[config.mk]
export PLATFORM = asap7
export DESIGN_NAME = controlador_varredura_painel
export DESIGN_NICKNAME = d
export VERILOG_FILES = /design/src/rtl/painel_pkg.sv /design/src/rtl/gerador_tick.sv /design/src/rtl/controlador_varredura_painel.sv
export SDC_FILE = /design/constraint.sdc
export NUM_CORES = 1
export LEC_CHECK = 0
export BUFFER_PORTS_ARGS = -buffer_cell BUFx2_ASAP7_75t_R
export CAP_MARGIN = 30
export CORE_MARGIN = 1
export CORE_UTILIZATION = 50
export CORNER = TC
export DETAILED_ROUTE_END_ITERATION = 10
export GPL_TIMING_DRIVEN = 0
export HOLD_SLACK_MARGIN = 6.0
export PLACE_DENSITY = 0.84
export SETUP_SLACK_MARGIN = 2.0
export SYNTH_ARGS = -nofsm -noshare
export SYNTH_HDL_FRONTEND = slang
export SYNTH_SLANG_ARGS = --single-unit
[constraint.sdc]
# times in ps, capacitances in fF
create_clock -name clk -period 810 [get_ports clk]
set_input_delay 40.5 -clock clk [delete_from_list [all_inputs] [get_ports clk]]
set_output_delay 40.5 -clock clk [all_outputs]
set_load 10 [all_outputs]
[src/rtl/painel_pkg.sv]
// Shared types and default timing for the LED panel scan/scroll logic.
package painel_pkg;

    typedef enum logic {
        IDLE = 1'b0,
        SCAN = 1'b1
    } estado_t;

    localparam int DEF_SCAN_DIV        = 8;
    localparam int DEF_BLANK_CYC       = 2;
    localparam int DEF_ROWS            = 7;
    localparam int DEF_FRAMES_PER_STEP = 64;
    localparam int DEF_MSG_LEN         = 16;

    localparam int DEF_SLOT_W  = $clog2(DEF_SCAN_DIV);
    localparam int DEF_ROW_W   = $clog2(DEF_ROWS);
    localparam int DEF_FRAME_W = $clog2(DEF_FRAMES_PER_STEP);
    localparam int DEF_COL_W   = $clog2(DEF_MSG_LEN);

endpackage

[src/rtl/gerador_tick.sv]
// Modulo-N enable counter; wrap flags the enabled cycle that returns cnt to 0.
module gerador_tick #(
    parameter int N = 8,
    parameter int W = (N > 1) ? $clog2(N) : 1
) (
    input  logic         clk,
    input  logic         reset,
    input  logic         clr,
    input  logic         en,
    output logic [W-1:0] cnt,
    output logic         wrap
);

    assign wrap = en && (cnt == W'(N - 1));

    always_ff @(posedge clk) begin
        if (reset || clr) begin
            cnt <= '0;
        end else if (en) begin
            cnt <= wrap ? '0 : cnt + 1'b1;
        end
    end

endmodule

[src/rtl/controlador_varredura_painel.sv]
// Row strobe sequencer with per-row blanking and frame-counted text scroll.
module controlador_varredura_painel
    import painel_pkg::*;
#(
    parameter int SCAN_DIV        = DEF_SCAN_DIV,
    parameter int BLANK_CYC       = DEF_BLANK_CYC,
    parameter int ROWS            = DEF_ROWS,
    parameter int FRAMES_PER_STEP = DEF_FRAMES_PER_STEP,
    parameter int MSG_LEN         = DEF_MSG_LEN
) (
    input  logic                       clk,
    input  logic                       reset,
    input  logic                       start,
    input  logic                       stop,
    input  logic                       scroll_en,
    input  logic [1:0]                 speed,
    output logic [ROWS-1:0]            row_sel,
    output logic [$clog2(ROWS)-1:0]    row_idx,
    output logic [$clog2(MSG_LEN)-1:0] col_offset,
    output logic                       frame_start,
    output logic                       busy
);

    localparam int SW = $clog2(SCAN_DIV);
    localparam int RW = $clog2(ROWS);
    localparam int FW = $clog2(FRAMES_PER_STEP);
    localparam int CW = $clog2(MSG_LEN);

    estado_t       estado, estado_n;
    logic [SW-1:0] slot_cnt;
    logic          slot_wrap;
    logic          row_wrap;
    logic          cnt_clr;
    logic          frame_end;
    logic [FW-1:0] frame_cnt;
    logic [FW-1:0] limiar;

    always_ff @(posedge clk) begin
        if (reset) begin
            estado <= IDLE;
        end else begin
            estado <= estado_n;
        end
    end

    // stop outranks start, so a simultaneous pulse in IDLE stays in IDLE
    always_comb begin
        estado_n = estado;
        case (estado)
            IDLE:    if (start && !stop) estado_n = SCAN;
            SCAN:    if (stop)           estado_n = IDLE;
            default: estado_n = IDLE;
        endcase
    end

    // Counters sit at zero whenever idle, so the start edge begins at row 0 slot 0
    assign cnt_clr = stop || (estado == IDLE);

    gerador_tick #(.N(SCAN_DIV), .W(SW)) u_slot (
        .clk   (clk),
        .reset (reset),
        .clr   (cnt_clr),
        .en    (estado == SCAN),
        .cnt   (slot_cnt),
        .wrap  (slot_wrap)
    );

    gerador_tick #(.N(ROWS), .W(RW)) u_row (
        .clk   (clk),
        .reset (reset),
        .clr   (cnt_clr),
        .en    (slot_wrap),
        .cnt   (row_idx),
        .wrap  (row_wrap)
    );

    assign busy        = (estado == SCAN);
    assign frame_start = busy && (slot_cnt == '0) && (row_idx == '0);
    assign row_sel     = (busy && (slot_cnt >= SW'(BLANK_CYC))) ? (ROWS'(1) << row_idx) : '0;

    assign frame_end = row_wrap && !stop;
    assign limiar    = FW'((FRAMES_PER_STEP >> speed) - 1);

    // >= lets a mid-count speed-up step at the next frame end instead of stalling
    always_ff @(posedge clk) begin
        if (reset) begin
            frame_cnt  <= '0;
            col_offset <= '0;
        end else if (estado == IDLE) begin
            if (start && !stop) frame_cnt <= '0;
        end else if (frame_end) begin
            if (!scroll_en) begin
                frame_cnt <= '0;
            end else if (frame_cnt >= limiar) begin
                frame_cnt  <= '0;
                col_offset <= (col_offset == CW'(MSG_LEN - 1)) ? '0 : col_offset + 1'b1;
            end else begin
                frame_cnt <= frame_cnt + 1'b1;
            end
        end
    end

endmodule

# Yosys cells after proc, flatten, opt, wreduce, memory -nomap -nowiden
# Cells that the tools add are included.
# totals
ff_bits,17
out_inout_bits,16
# classes
n_addsub,5
eq_ne,4
n_reduce_logical,15
muxes,12
order_cmp,2
bitwise_logic,1
shifts,2
# ops
cell,count
$mux 6,5
$logic_and 1x1->1,7
$mux 7,1
$shl 1x3->7 const A,1
$shr 7x2->6 const A,1
$add 3x1->3 const B,2
$add 6x1->6 const B,1
$eq 3x3->1 const B,2
$ge 6x6->1,1
$logic_not 3->1,2
$mux 3,2
$sub 6x2->6 const B,1
$add 4x1->4 const B,1
$eq 4x4->1 const B,1
$mux 4,1
$reduce_and 4->1,1
$ge 3x2->1 const B,1
$logic_or 1x1->1,2
$mux 1,2
$ne 2x1->1 const B,1
$pmux 1 s2,1
$reduce_and 2->1,1
$reduce_bool 2->1,1
$logic_not 1->1,1
$not 1->1,1

# Logic depth before layout (Yosys ltp)
# Gate-level depths: netlist of run 1.
# logic_depth
word_depth,7
mapped_depth,7

# Hierarchy
# Synthesis of run 1 repeated with hierarchy kept, for this count alone.
# hier_totals
hier_cells,153
area_unflattened_um2,18.138
# by_module_without_submodules
module,seq_area_each_um2,area_each_um2,cells_per_inst,instances
controlador_varredura_painel,3.208,13.399,117,1
gerador_tick at u_row,0.875,2.435,19,1
gerador_tick at u_slot,0.875,2.304,17,1

# Worst setup path before layout of run 1
# No wires, ideal clock.
# synth_timing
path_kind,reg2reg
startpoint,register u_row.cnt[0]
endpoint,register col_offset[3]
arrival_time_ps,302.4
path_slack_ps,486.8
required_ps,789.3
setup_time_ps,20.7
n_path_buf,1
stages_incl_launch_ff,7
path_cell_list,DFFHQNx1 BUFx2 INVx1 OR5x1 OR4x1 OR4x1 NAND2x1
# synth_via
elab_chain_cells,4
# synth_rtl
element,line,text
"start, declared",gerador_tick.sv:10,"output logic [W-1:0] cnt,"
"start signal, assigned",gerador_tick.sv:20,cnt <= wrap ? '0 : cnt + 1'b1;
$eq 3x3->1,gerador_tick.sv:14,assign wrap = en && (cnt == W'(N - 1));
$logic_and 1x1->1,gerador_tick.sv:14,
$logic_and 1x1->1,controlador_varredura_painel.sv:81,assign frame_end = row_wrap && !stop;
$reduce_and 4->1 (no source line),-,
"end signal, assigned",controlador_varredura_painel.sv:96,col_offset <= (col_offset == CW'(MSG_LEN - 1)) ? '0 : col_offset + 1'b1;
"end, declared",controlador_varredura_painel.sv:19,"output logic [$clog2(MSG_LEN)-1:0] col_offset,"
# No other way between the ends.
# A chain may end at the register's enable or synchronous reset.

# Worst setup path in the final report of run 1
# layout_timing
startpoint,register u_slot.cnt[0]
endpoint,register col_offset[3]
# layout_via
elab_chain_cells,5
# layout_rtl
element,line
"start, declared",gerador_tick.sv:10
"start signal, assigned",gerador_tick.sv:20
$eq 3x3->1,gerador_tick.sv:14
$logic_and 1x1->1 (2 in a row),gerador_tick.sv:14
$logic_and 1x1->1,controlador_varredura_painel.sv:81
$reduce_and 4->1 (no source line),-
# No other way between the ends.

==> results by stage, run 1 <==
Routing:
- Wire segments on M3 add up to around 160 µm in the final route.
- The number of routed nets with antenna violations is 0.
- For this block, wires on M2 add up to 109 µm.
- The first detailed-routing pass ran for 3 iterations.
- The routed via count divided by cell count is between 6 and 7.
- For this block, the initial DRC count from the detailed router was 36.
- In the routed design, unresolved DRC markers number 0.
- The via count of the routed design is ~1300.
- For this block, the routed nets add up to roughly 320 µm of wire.
- Wire segments on M4 add up to between 20 and 25 µm in the final route.
- Dividing the detail-routed wire length by the instance count gives between 1.5 and 2 µm.

Die:
- The number of top-level design ports is 23.
- The starting density of the core is a little over half.
- The initialized floorplan defines 20 standard-cell rows.
- Measured along the x axis, the die boundary spans between 7 and 8 µm.
- The die area is ~59 µm².
- The floorplan step set the die height to 7.67 µm.
- After floorplanning, the core was sized to cover 30.3 µm².

Timing:
- Setup repair after global routing left no endpoint under its margin.
- For the pin with the worst max-slew slack, the measured transition is 98.6 ps.
- The number of hold violations in the final report came to 0.
- Hold is met by 18.8 ps.
- The routed design could run at a clock period as short as roughly 320 ps.
- Measured against its own limit, the worst slew margin works out to just under 70%.
- The post-route setup TNS is 0 ps.
- Setup violations remaining at the end of the flow were counted as 0.
- The max-slew violation total from the final report is 0.
- Across the routed clock network, the largest skew measured is between 4 and 5 ps.
- Timing would allow up to approximately 3.1 GHz.
- The ratio of final minimum period to clock period is approximately two fifths.

Place:
- In this run, placement finished with an instance count of roughly 200.
- The HPWL after detailed placement is 240 µm.
- The last weighted congestion value of the routability-driven placer is approximately 0.46.
- Buffers placed on the I/O ports in this run total 22.

Setup path:
- In this run the worst path has a maximum fanout of 9.
- The critical path start-end classification is register to register.
- The critical path arrival is about 350 ps.
- The worst setup path is launched from a register.
- The nature of the critical path endpoint is a register.
- At the worst endpoint, the required time is between 800 and 900 ps.

Synthesis:
- The share of the synthesized netlist area taken by xor and xnor gates is less than 1%.
- Of the total synthesized cell area, the portion taken by AND, OR, NAND and NOR gates is approximately a third.
- The mapped cell area is approximately 16 µm².
- The number of nets in the synthesized netlist is approximately 140.
- Counting flops and latches in the post-synthesis netlist gives 17.
- The most instantiated flip-flop cell in the synthesis netlist is DFFHQNx1.
- Summing the areas of all fa, ha and maj instances in the mapped netlist gives less than 1% of the synthesized area.
- The share of flip-flops with an asynchronous set or reset after synthesis is 0%.
- After synthesis, the largest family of logic cells by area is simple AND/OR/NAND/NOR gates.
- Of the synthesized area, sequential elements account for between 30% and 40%.
- The mean area per synthesized cell is ~0.12 µm².
- In this run, distinct cell masters in the synthesized netlist total 26.
- The synthesized-area fraction occupied by ao, oa, aoi and oai cells is 22.3%.
- For this run, the number of Yosys warnings is 1.
- Counting every instance in the synthesized netlist gives roughly 140.

GRT:
- The via count of the first global-routing pass is approximately 1300.
- The total congestion overflow is 0.
- In the global route stage, overall resource usage came out at about 7%.
- The first global-routing pass estimated 528 µm of wire.
- The largest net degree at the start of global routing is 11.

Clock network:
- CTS saw 17 sinks.
- The longest clock path from root to sink contains 2 buffers.
- The buffer cell driving the clock tree root is BUFx2.
- The post-cts hold buffer count is 0.
- The TritonCTS clock tree is built.
- Once the clock tree was built, the setup fixing pass inserted 0 buffers.
- After clock tree synthesis, the repair step resized 0 gates.
- Clock tree synthesis inserted a total of 3 buffers.
- CTS built an H-tree with a depth of 1.
- The clock-pin slew on the worst setup and hold paths is roughly 33 ps.
- The clock insertion delay at the later pin of the skew report is 46 ps.

Layout:
- The diode insertion count for antenna repair is 0.
- The count of non-filler cells in the finished layout is between 200 and 250.
- The net count of the finished layout is roughly 170.
- The synthesis-to-layout area growth is 19.9%.
- Of the cells placed in the final design, the portion with a size suffix greater than 1 is approximately two fifths.

Power and ir drop:
- The sum of internal, switching and leakage power is roughly 46 µW.
- VDD sags by at most approximately 1.3 mV.
- The ratio of total power to cell area is 2400 nW/µm².
- For this design the static power due to leakage is about 18 nW.

Hold path:
- The min-delay analysis places its worst path in the category input port to register.

Run status:
- The flow ran to the end, and the final reports show no timing, DRC or antenna violations.

Flow run:
- Max-cap violations in this run came to 0.
==> final cells by class <==
cell class,count,area [µm²]
clock buffers,4,0.423
multi-input cells,92,9.55
fillers,169,11.1
repair buffers,22,1.60
well taps,40,1.17
inverters,22,0.962
flip-flops and latches,17,4.96
plain buffers,6,0.583
==> final timing paths <==
kind | start | endpoint | slack (ps) | cells past startpoint
hold / removal | reset | u_slot.cnt[1] | 19 | 3
hold reg to reg | col_offset[2] | col_offset[2] | 56 | 1
setup / recovery | u_slot.cnt[0] | col_offset[3] | 489 | 6
setup reg to reg | u_slot.cnt[0] | col_offset[3] | 489 | 6
==> power by group <==
group          internal, mW  leakage (nW)  switching [mW]
combinational       0.00147          14.2         0.00264
clock               0.00898         0.512         0.00815
sequential           0.0248          3.72       0.0000841
total                0.0352          18.4          0.0109
==> synthesized netlist by cell type (all sizes together) (2+ instances only) <==
cell type / n / area share [%]
NAND2: 5 / 2.7
INV: 22 / 6.0
DFFHQN: 17 / 31
NOR3: 2 / 2.0
OR3: 5 / 2.7
AO21: 2 / 1.1
AND4: 5 / 3.2
AND2: 9 / 4.9
BUF: 6 / 3.6
OAI21: 3 / 2.2
NOR2: 11 / 6.0
OR4: 8 / 5.1
OA21: 10 / 6.4
AND3: 11 / 6.0
AOI21: 3 / 2.2
OA211: 8 / 5.8
OR5: 2 / 1.5
==> kinds of logic after synthesis <==
logic type                 after synthesis
adders and majority gates                1
AOI/OAI and AO/OA                       30
buffers and inverters                   28
xor gates and xnor gates                 1
DFF                                     17
and+or+nand+nor                         60
==> metal layers <==
metal  global-route usage [%]  vias up  part of all wire, %
M1                          -      532                    -
M2                       13.5      677                   35
M3                       15.1       58                   52
M4                       2.47       23                  7.0
M5                       2.60        0                  5.7
M6                          0        0                    0
M7                          0        -                    0
==> sequential cells by signal (all words and copies together), names as in the netlist <==
signal / cells
col_offset: 4
frame_cnt: 6
busy: 1
u_row.cnt: 3
u_slot.cnt: 3
==> layout by cell type, fill, tap and decap left out, types with 5 or more instances in the layout <==
| master | count |
|---|---|
| NAND2x1 | 5 |
| INVx1 | 22 |
| OR4x1 | 8 |
| AND4x1 | 5 |
| OA21x2 | 10 |
| BUFx2 | 29 |
| OR3x1 | 5 |
| OA211x2 | 8 |
| NOR2x1 | 11 |
| AND2x2 | 9 |
| AND3x1 | 11 |
| DFFHQNx1 | 17 |
==> metrics by stage <==
stage / worst slack [ps] / cell area (µm²) / utilization [%]
2_1_floorplan: 487 / 16.1 / -
3_3_place_gp: 493 / 18.8 / 62.1
3_5_place_dp: 489 / 18.8 / 62.1
4_1_cts: 488 / 19.2 / 63.5
5_1_grt: 481 / 19.2 / 63.5
6_report: 489 / 19.2 / 63.5
==> critical path, cell delays in order, from the launching register on <==
cell and delay, ps:
DFFHQNx1 71, OR4x1 47, BUFx6f 23, OR5x1 60, OR4x1 52, OR4x1 43
NAND2x1 12
(Power assumes the default switching activity.)
==> run 2, diff against run 1 <==
==> constraint.sdc (replaced) <==
# times in ps, capacitances in fF
create_clock -name clk -period 317 [get_ports clk]
set_input_delay 15.85 -clock clk [delete_from_list [all_inputs] [get_ports clk]]
set_output_delay 15.85 -clock clk [all_outputs]
set_load 10 [all_outputs]
==> run 2 against run 1 <==
Against the previous run:
- setup slack got worse by 480 ps
- power up 130%
- combinational power grew to 2.7 times the previous value
- first-iteration DRC count shrank 53%
- utilization up 1.8 points
- clock-buffer cell count did not move
- clock power is 94% higher
- critical path depth is 1 higher
- fmax grew 4.9%
- wire length is 4.8% lower
- via count rose by 3.4%
- register-to-register slack lost 480 ps
- critical endpoint unchanged
==> results by stage, run 2 (synthesized netlist as in run 1, its figures left out) <==
Setup path:
- The nature of the critical path endpoint is a register.
- The number of buffer and inverter stages on the critical path is 2.
- The cell with the most instances on the worst path is OR4x1.
- The worst-path maximum fanout is 9.
- At the worst endpoint, the required time is around 350 ps.
- For this design, the slowest cell found on the critical path is DFFHQNx1.
- On the worst path, the slowest cell contributes a delay of approximately 58 ps.
- The launch instance of the worst register-to-register path is busy.
- Walking the worst path, the cells encountered are BUFx6f -> OR4x1 -> BUFx6f -> OR5x1 -> OR4x1 -> OR4x1 -> NAND2x1.
- The worst setup path is launched from a register.
- The critical path arrival is 342 ps.
- The critical path start-end classification is register to register.
- The cell family contributing the most delay on the critical path is simple AND/OR/NAND/NOR gates.
- The instance count on the critical path is 7.
- For the worst flop-to-flop path, the logic depth is 7.
- In this run the worst setup path begins at busy.

Layout:
- Cells with a size suffix above 1 make up 42.4% of the layout.
- The multi-input combinational cells in the finished layout cover a total of 9.61 µm².
- The synthesis-to-layout area growth is 23.3%.
- The final net count is ~180.
- In the final layout, the registers with the most flip-flops are frame_cnt x6, col_offset x4.
- The final standard cell utilization of the core is roughly two thirds.
- The repair_antennas step left the layout with diodes totalling 0.
- The area used by sequential logic in the layout is slightly below 5 µm².
- In the layout the commonest cells are BUFx2, INVx1, DFFHQNx1.
- Leaving out fill and tap cells, the most frequent cell in the layout is BUFx2.
- The fill cell total of the finished layout is 160.
- The number of flip-flops in the largest register is 6.
- The register with the most flip-flops is frame_cnt.

Clock network:
- The clock insertion delay at the later pin of the skew report is approximately 45 ps.
- TritonCTS built the clock tree.
- The count of H-tree levels built during CTS is 1.
- The CTS sink count is 17.
- The number of buffers inserted during clock tree synthesis is 3.
- The buffer cell driving the clock tree root is BUFx2.
- The worst-case clock buffer depth is 2.
- After clock tree synthesis, the clock-pin slew on the worst setup and hold paths is 31 ps.

Hold path:
- The hold path startpoint is stop.
- The cell depth of the worst hold path is 4.
- The worst hold path belongs to the class input port to register.

Run status:
- The flow ran to the end, and the final reports show no timing, DRC or antenna violations.

Timing:
- The max-slew violation total from the final report is 0.
- The top achievable clock speed is between 3 and 4 GHz.
- The number of hold violations in the final report is 0.
- The worst-case setup margin in the final layout is between 10 and 15 ps.
- Measured against its own limit, the worst slew margin works out to roughly 81%.
- Setup repair after global routing left no endpoint under its margin.
- The slew at the pin closest to its max-slew limit is between 60 and 70 ps.
- Between clock sinks in the finished design, the worst skew comes to 3.43 ps.
- The worst path in the final design needs a cycle of approximately 310 ps, including I/O delays and setup.
- The worst path uses a little under 100% of the clock period.
- In the final timing run, aggregate negative setup slack is 0 ps.
- Setup violations remaining at the end of the flow were counted as 0.

Power and ir drop:
- The static leakage is approximately 19 nW.
- The sum of internal, switching and leakage power is between 100 and 150 µW.
- The worst IR drop on VDD is approximately 2.9 mV.
- The ratio of total power to cell area is 5450 nW/µm².

Place:
- In this run the tool buffered the top-level ports with 22 buffer cells.
- The last weighted congestion value of the routability-driven placer is 0.479.
- The detailed placement HPWL is 237 µm.
- At the placement stage, the worst setup path has a slack of -5.14 ps.

Routing:
- The first detailed-routing pass took 2 iterations.
- After detailed routing, the average wire length per cell comes to approximately 1.4 µm.
- For this run, design rule violations remaining after detail routing come to 0.
- The count of nets left with antenna violations once routing finished came out at 0.
- The number of violations reported at the end of detailed-routing iteration 0 is 17.
- For this block, the routed nets add up to roughly 300 µm of wire.
- The via count of the routed design is ~1300.
- The routed via count divided by cell count is roughly 6.4.

Die:
- The number of top-level design ports is 23.
- The floorplan step set the die width to between 7 and 8 µm.
- The starting density of the core is 52.9%.
- The floorplan step defined a die boundary enclosing about 59 µm².
- The die is roughly 7.7 µm tall.
- The number of cell rows is 20.
- The core box area is approximately 30 µm².

Flow run:
- Max-cap violations in this run came to 0.

GRT:
- The largest net degree at the start of global routing is 11.
- Global routing used under 10% of the available tracks.
- The total congestion overflow is 0.
- The global-route wire length before repair is between 500 and 600 µm.
- The via count of the first global-routing pass came to 1273.
==> run 2: cell types whose count changed in the layout (fill, tap and decap cells not counted) <==
cell	before	now
BUFx3	0	2
INVx1	22	21
BUFx6f	2	3
BUFx10	1	0
INVx2	0	1
BUFx2	29	34
NAND2x1	5	4
NAND2x2	0	1
==> run 2: metal layers <==
metal	GRT usage [%]	vias up	share of wire (%)	wire, µm
M4	1.84	22	8.7	26
M3	14.4	70	52	155
M1	-	546	-	-
M6	0	0	0	0
M2	13.6	696	35	105
M7	0	-	0	0
M5	2.81	0	4.3	13
==> run 2: area by class of cell <==
cell class	count	share of cell area, %
multi-input cells	92	48.5
flip-flops and latches	17	25.0
repair buffers	29	11.2
well taps	40	5.89
inverters	22	4.93
plain buffers	6	2.95
clock buffers	4	1.47
==> run 2: final timing paths <==
kind | endpoint | slack, ps
worst max-delay path | col_offset[3] | 11
worst min-delay path | u_row.cnt[1] | 10
worst max register to register | col_offset[3] | 11
worst min register to register | col_offset[2] | 56
==> run 2: worst min-delay path: cells and delay by family <==
family / cells / cell delay, ps
buffers and inverters: 3 / 40
and+or+nand+nor: 1 / 17
==> run 2: per-stage QoR <==
stage / hold WS (ps) / area [µm²] / instances
6_report: 10.1 / 19.8 / 210
5_1_grt: 9.80 / 19.8 / 210
3_5_place_dp: 49.0 / 18.8 / 199
4_1_cts: 10.5 / 19.5 / 208
3_3_place_gp: 48.1 / 18.8 / 199
2_1_floorplan: 23.6 / 16.1 / 137
==> run 2: where the power goes <==
part	switching, mW	internal (mW)	leakage [nW]	total (mW)
registers	0.000213	0.0633	3.72	0.0635
clock network	0.0203	0.0129	0.273	0.0332
logic	0.00686	0.00428	15.5	0.0112
total	0.0274	0.0805	19.5	0.108
==> run 2: what timing repair did <==
item	CTS	global route
setup buffers	1	2
endpoints found under the hold margin	4	0
gates resized for setup	0	1
pin swaps	1	1
hold buffers	4	0
setup endpoints to repair	1	6
==> run 3, diff against run 2 <==
==> constraint.sdc (replaced) <==
# times in ps, capacitances in fF
create_clock -name clk -period 360 [get_ports clk]
set_input_delay 18 -clock clk [delete_from_list [all_inputs] [get_ports clk]]
set_output_delay 18 -clock clk [all_outputs]
set_load 10 [all_outputs]
==> run 3 against run 2 <==
Against the previous run:
- sequential share of layout area grew 0.34 points
- clock skew is 0.86 ps higher
- critical path depth fell by 1
- sequential power down 12%
- final cell count shrank 1.4%
- register-to-register slack better by 27 ps
- utilization shrank 0.87 points
- final area decreased by 1.3%
- largest cell class unchanged
- largest power group unchanged
==> results by stage, run 3 (synthesized netlist as in run 1, its figures left out) <==
Clock network:
- The count of H-tree levels built during CTS is 1.
- The cell sitting at the root of the clock tree is a BUFx2.
- TritonCTS built the clock tree.
- After clock tree synthesis, the clock-pin slew on the worst setup and hold paths is about 33 ps.
- The CTS sink count is 17.
- TritonCTS created 3 clock buffers.
- The number of buffers inserted by post-CTS setup repair is 0.
- The later pin in the worst-skew pair is clocked with a latency of around 46 ps.
- The worst-case clock buffer depth is 2.

Timing:
- Counting I/O delays and the setup requirement, the final critical path takes approximately 320 ps.
- The number of hold violations in the final report was 0.
- The ratio of final minimum period to clock period is between 80% and 90%.
- The top achievable clock speed is around 3.1 GHz.
- Setup repair after global routing left no endpoint under its margin.
- For the final database, setup skew stands at 4.29 ps.
- In this run the tightest slew margin relative to its limit is slightly below 70%.
- Setup violations remaining at the end of the flow were counted as 0.
- The post-route setup TNS is 0 ps.
- The max-slew violation total from the final report is 0.
- For the pin with the worst max-slew slack, the measured transition is 98.6 ps.

Power and ir drop:
- Sequential cells burn 53.6% of the power.
- The switching power is about 25 µW.
- Power spread over the standard cell area amounts to ~5300 nW/µm².
- Combinational cells account for about a tenth of the total power.
- The part of the total power dissipated in the clock network is between 30% and 40%.
- The analysis attributes to cell leakage a power of approximately 19 nW.
- The internal power of the cells is between 70 and 80 µW.
- In this run switching power makes up between 20% and 30% of total power.
- The worst IR drop on VDD is roughly 3 mV.

Routing:
- Once detail routing completed, the nets flagged for antenna violations numbered 0.
- After detailed routing, the average wire length per cell comes to 1.55 µm.
- The aggregate routed wire length is ~320 µm.
- The first-pass iteration count of the detailed router is 2.
- Across all layers, the routed design uses 1311 vias.
- The routed via count divided by cell count is around 6.3.
- For this run, design rule violations remaining after detail routing come to 0.
- The detailed router finished its first iteration with 40 violations.

Place:
- In this run the tool buffered the top-level ports with 22 buffer cells.
- The detailed placement HPWL is ~240 µm.
- The last weighted congestion value of the routability-driven placer is around 0.46.
- The cell count after placement is 199.

Setup path:
- By instance count, the cell type seen most on the critical path is OR4x1.
- Along the worst path, the maximum fanout reaches 9.
- The critical path goes through OR4x1 -> BUFx6f -> OR5x1 -> OR4x1 -> OR4x1 -> NAND2x1.
- The nature of the critical path endpoint is a register.
- The critical path start-end classification is register to register.
- On the critical path, the stage with the largest delay is an instance of DFFHQNx1.
- The delay contributed by the slowest stage of the critical path is between 70 and 80 ps.
- At the worst endpoint, the arrival time is ~360 ps.
- The register-to-register setup slack is about 39 ps.
- Broken down by cell family, the worst path's largest delay share belongs to simple AND/OR/NAND/NOR gates.
- The number of buffer and inverter stages on the critical path is 1.
- Data on the critical path is required at its endpoint by ~390 ps.
- The critical path startpoint category is a register.

Die:
- The initial utilization of the core area, before any placement, comes to approximately 53%.
- The die height is between 7 and 8 µm.
- The core box area is ~30 µm².
- Measured along the x axis, the die boundary spans ~7.7 µm.
- Pin placement for this block handled 23 I/O pins.
- The floorplan has 20 rows.
- The die covers 58.8 µm².

Layout:
- The finished layout holds between 200 and 250 standard cells, fillers aside.
- In the layout the commonest cells are BUFx2, INVx1, DFFHQNx1.
- The final layout contains ~180 nets.
- Cells fill between 60% and 70% of the core in the end.
- The library cell used most frequently in the layout, excluding fill and tap cells, is BUFx2.
- The largest registers in the layout are frame_cnt x6, col_offset x4.
- The share of layout cells above drive strength 1 is between 40% and 50%.
- The repair_antennas step left the layout with diodes totalling 0.
- Compared with the post-synthesis result, the final layout area differs by 21.7%.
- The register with the most flip-flops in the layout has 6 of them.
- The register with the most flip-flops is frame_cnt.

GRT:
- The total overflow left after global routing is 0.
- The global-route wire length before repair is approximately 540 µm.
- The largest net degree at the start of global routing is 11.
- The total global-route track usage is under 10%.
- The via count of the first global-routing pass is about 1300.

Run status:
- The flow ran to the end, and the final reports show no timing, DRC or antenna violations.

Hold path:
- The type of the worst min-delay path is input port to register.

Flow run:
- Across the run, the number of max-cap violations was 0.
## run 3: cell types whose count changed in the layout (fill, tap and decap cells not counted)
cell and delta:
NAND2x2 -1, BUFx10 +1, BUFx3 -2, NAND2x1 +1, BUFx2 -1, INVx2 -1
INVx1 +1, BUFx6f -1
## run 3: metal layers
metal	routed length (µm)	vias up	global-route usage, %
M4	25	23	2.40
M7	0	-	0
M3	168	66	15.5
M6	0	0	0
M5	17	0	2.45
M2	109	682	13.6
M1	-	540	-
## run 3: through the flow
stage / instance area [µm²] / power, mW / setup slack (ps) / hold WS, ps
after floorplan: 16.1 / 0.0646 / 36.8 / 25.7
after global placement: 18.8 / 0.0674 / 42.9 / 50.0
after detailed placement: 18.8 / 0.0676 / 39.3 / 51.4
after CTS: 19.5 / 0.105 / 37.6 / 12.8
after global routing: 19.5 / 0.107 / 31.3 / 12.4
final: 19.5 / 0.104 / 38.7 / 13.5
## run 3: timing repair
action                                  4_1_cts  5_1_grt
endpoints found under the setup margin        0        0
hold buffers                                  4        0
resized for setup                             0        0
endpoints found under the hold margin         4        0
## run 3: worst min-delay path, cell delays in order
cell,delay [ps]
BUFx2,13
BUFx2,21
OR4x1,18
INVx1,7
## run 3: layout make-up
cell class | instances | area [µm²]
multi-input cells | 92 | 9.55
clock buffers | 4 | 0.423
fillers | 166 | 10.8
well taps | 40 | 1.17
plain buffers | 6 | 0.583
flip-flops and latches | 17 | 4.96
inverters | 22 | 0.962
repair buffers | 26 | 1.90
## run 3: final timing paths
kind / cells after the start / start / endpoint
hold / removal: 4 / reset / u_row.cnt[1]
setup / recovery: 6 / u_slot.cnt[0] / col_offset[3]
hold reg to reg: 1 / col_offset[2] / col_offset[2]
setup reg to reg: 6 / u_slot.cnt[0] / col_offset[3]
## run 3: power groups by stage
stage	clock network (mW)	registers [mW]	logic [mW]
2_1_floorplan	0	0.0584	0.00623
3_3_place_gp	0	0.0584	0.00901
3_5_place_dp	0	0.0584	0.00918
4_1_cts	0.0397	0.0559	0.00980
5_1_grt	0.0410	0.0559	0.0102
6_report	0.0386	0.0559	0.00981
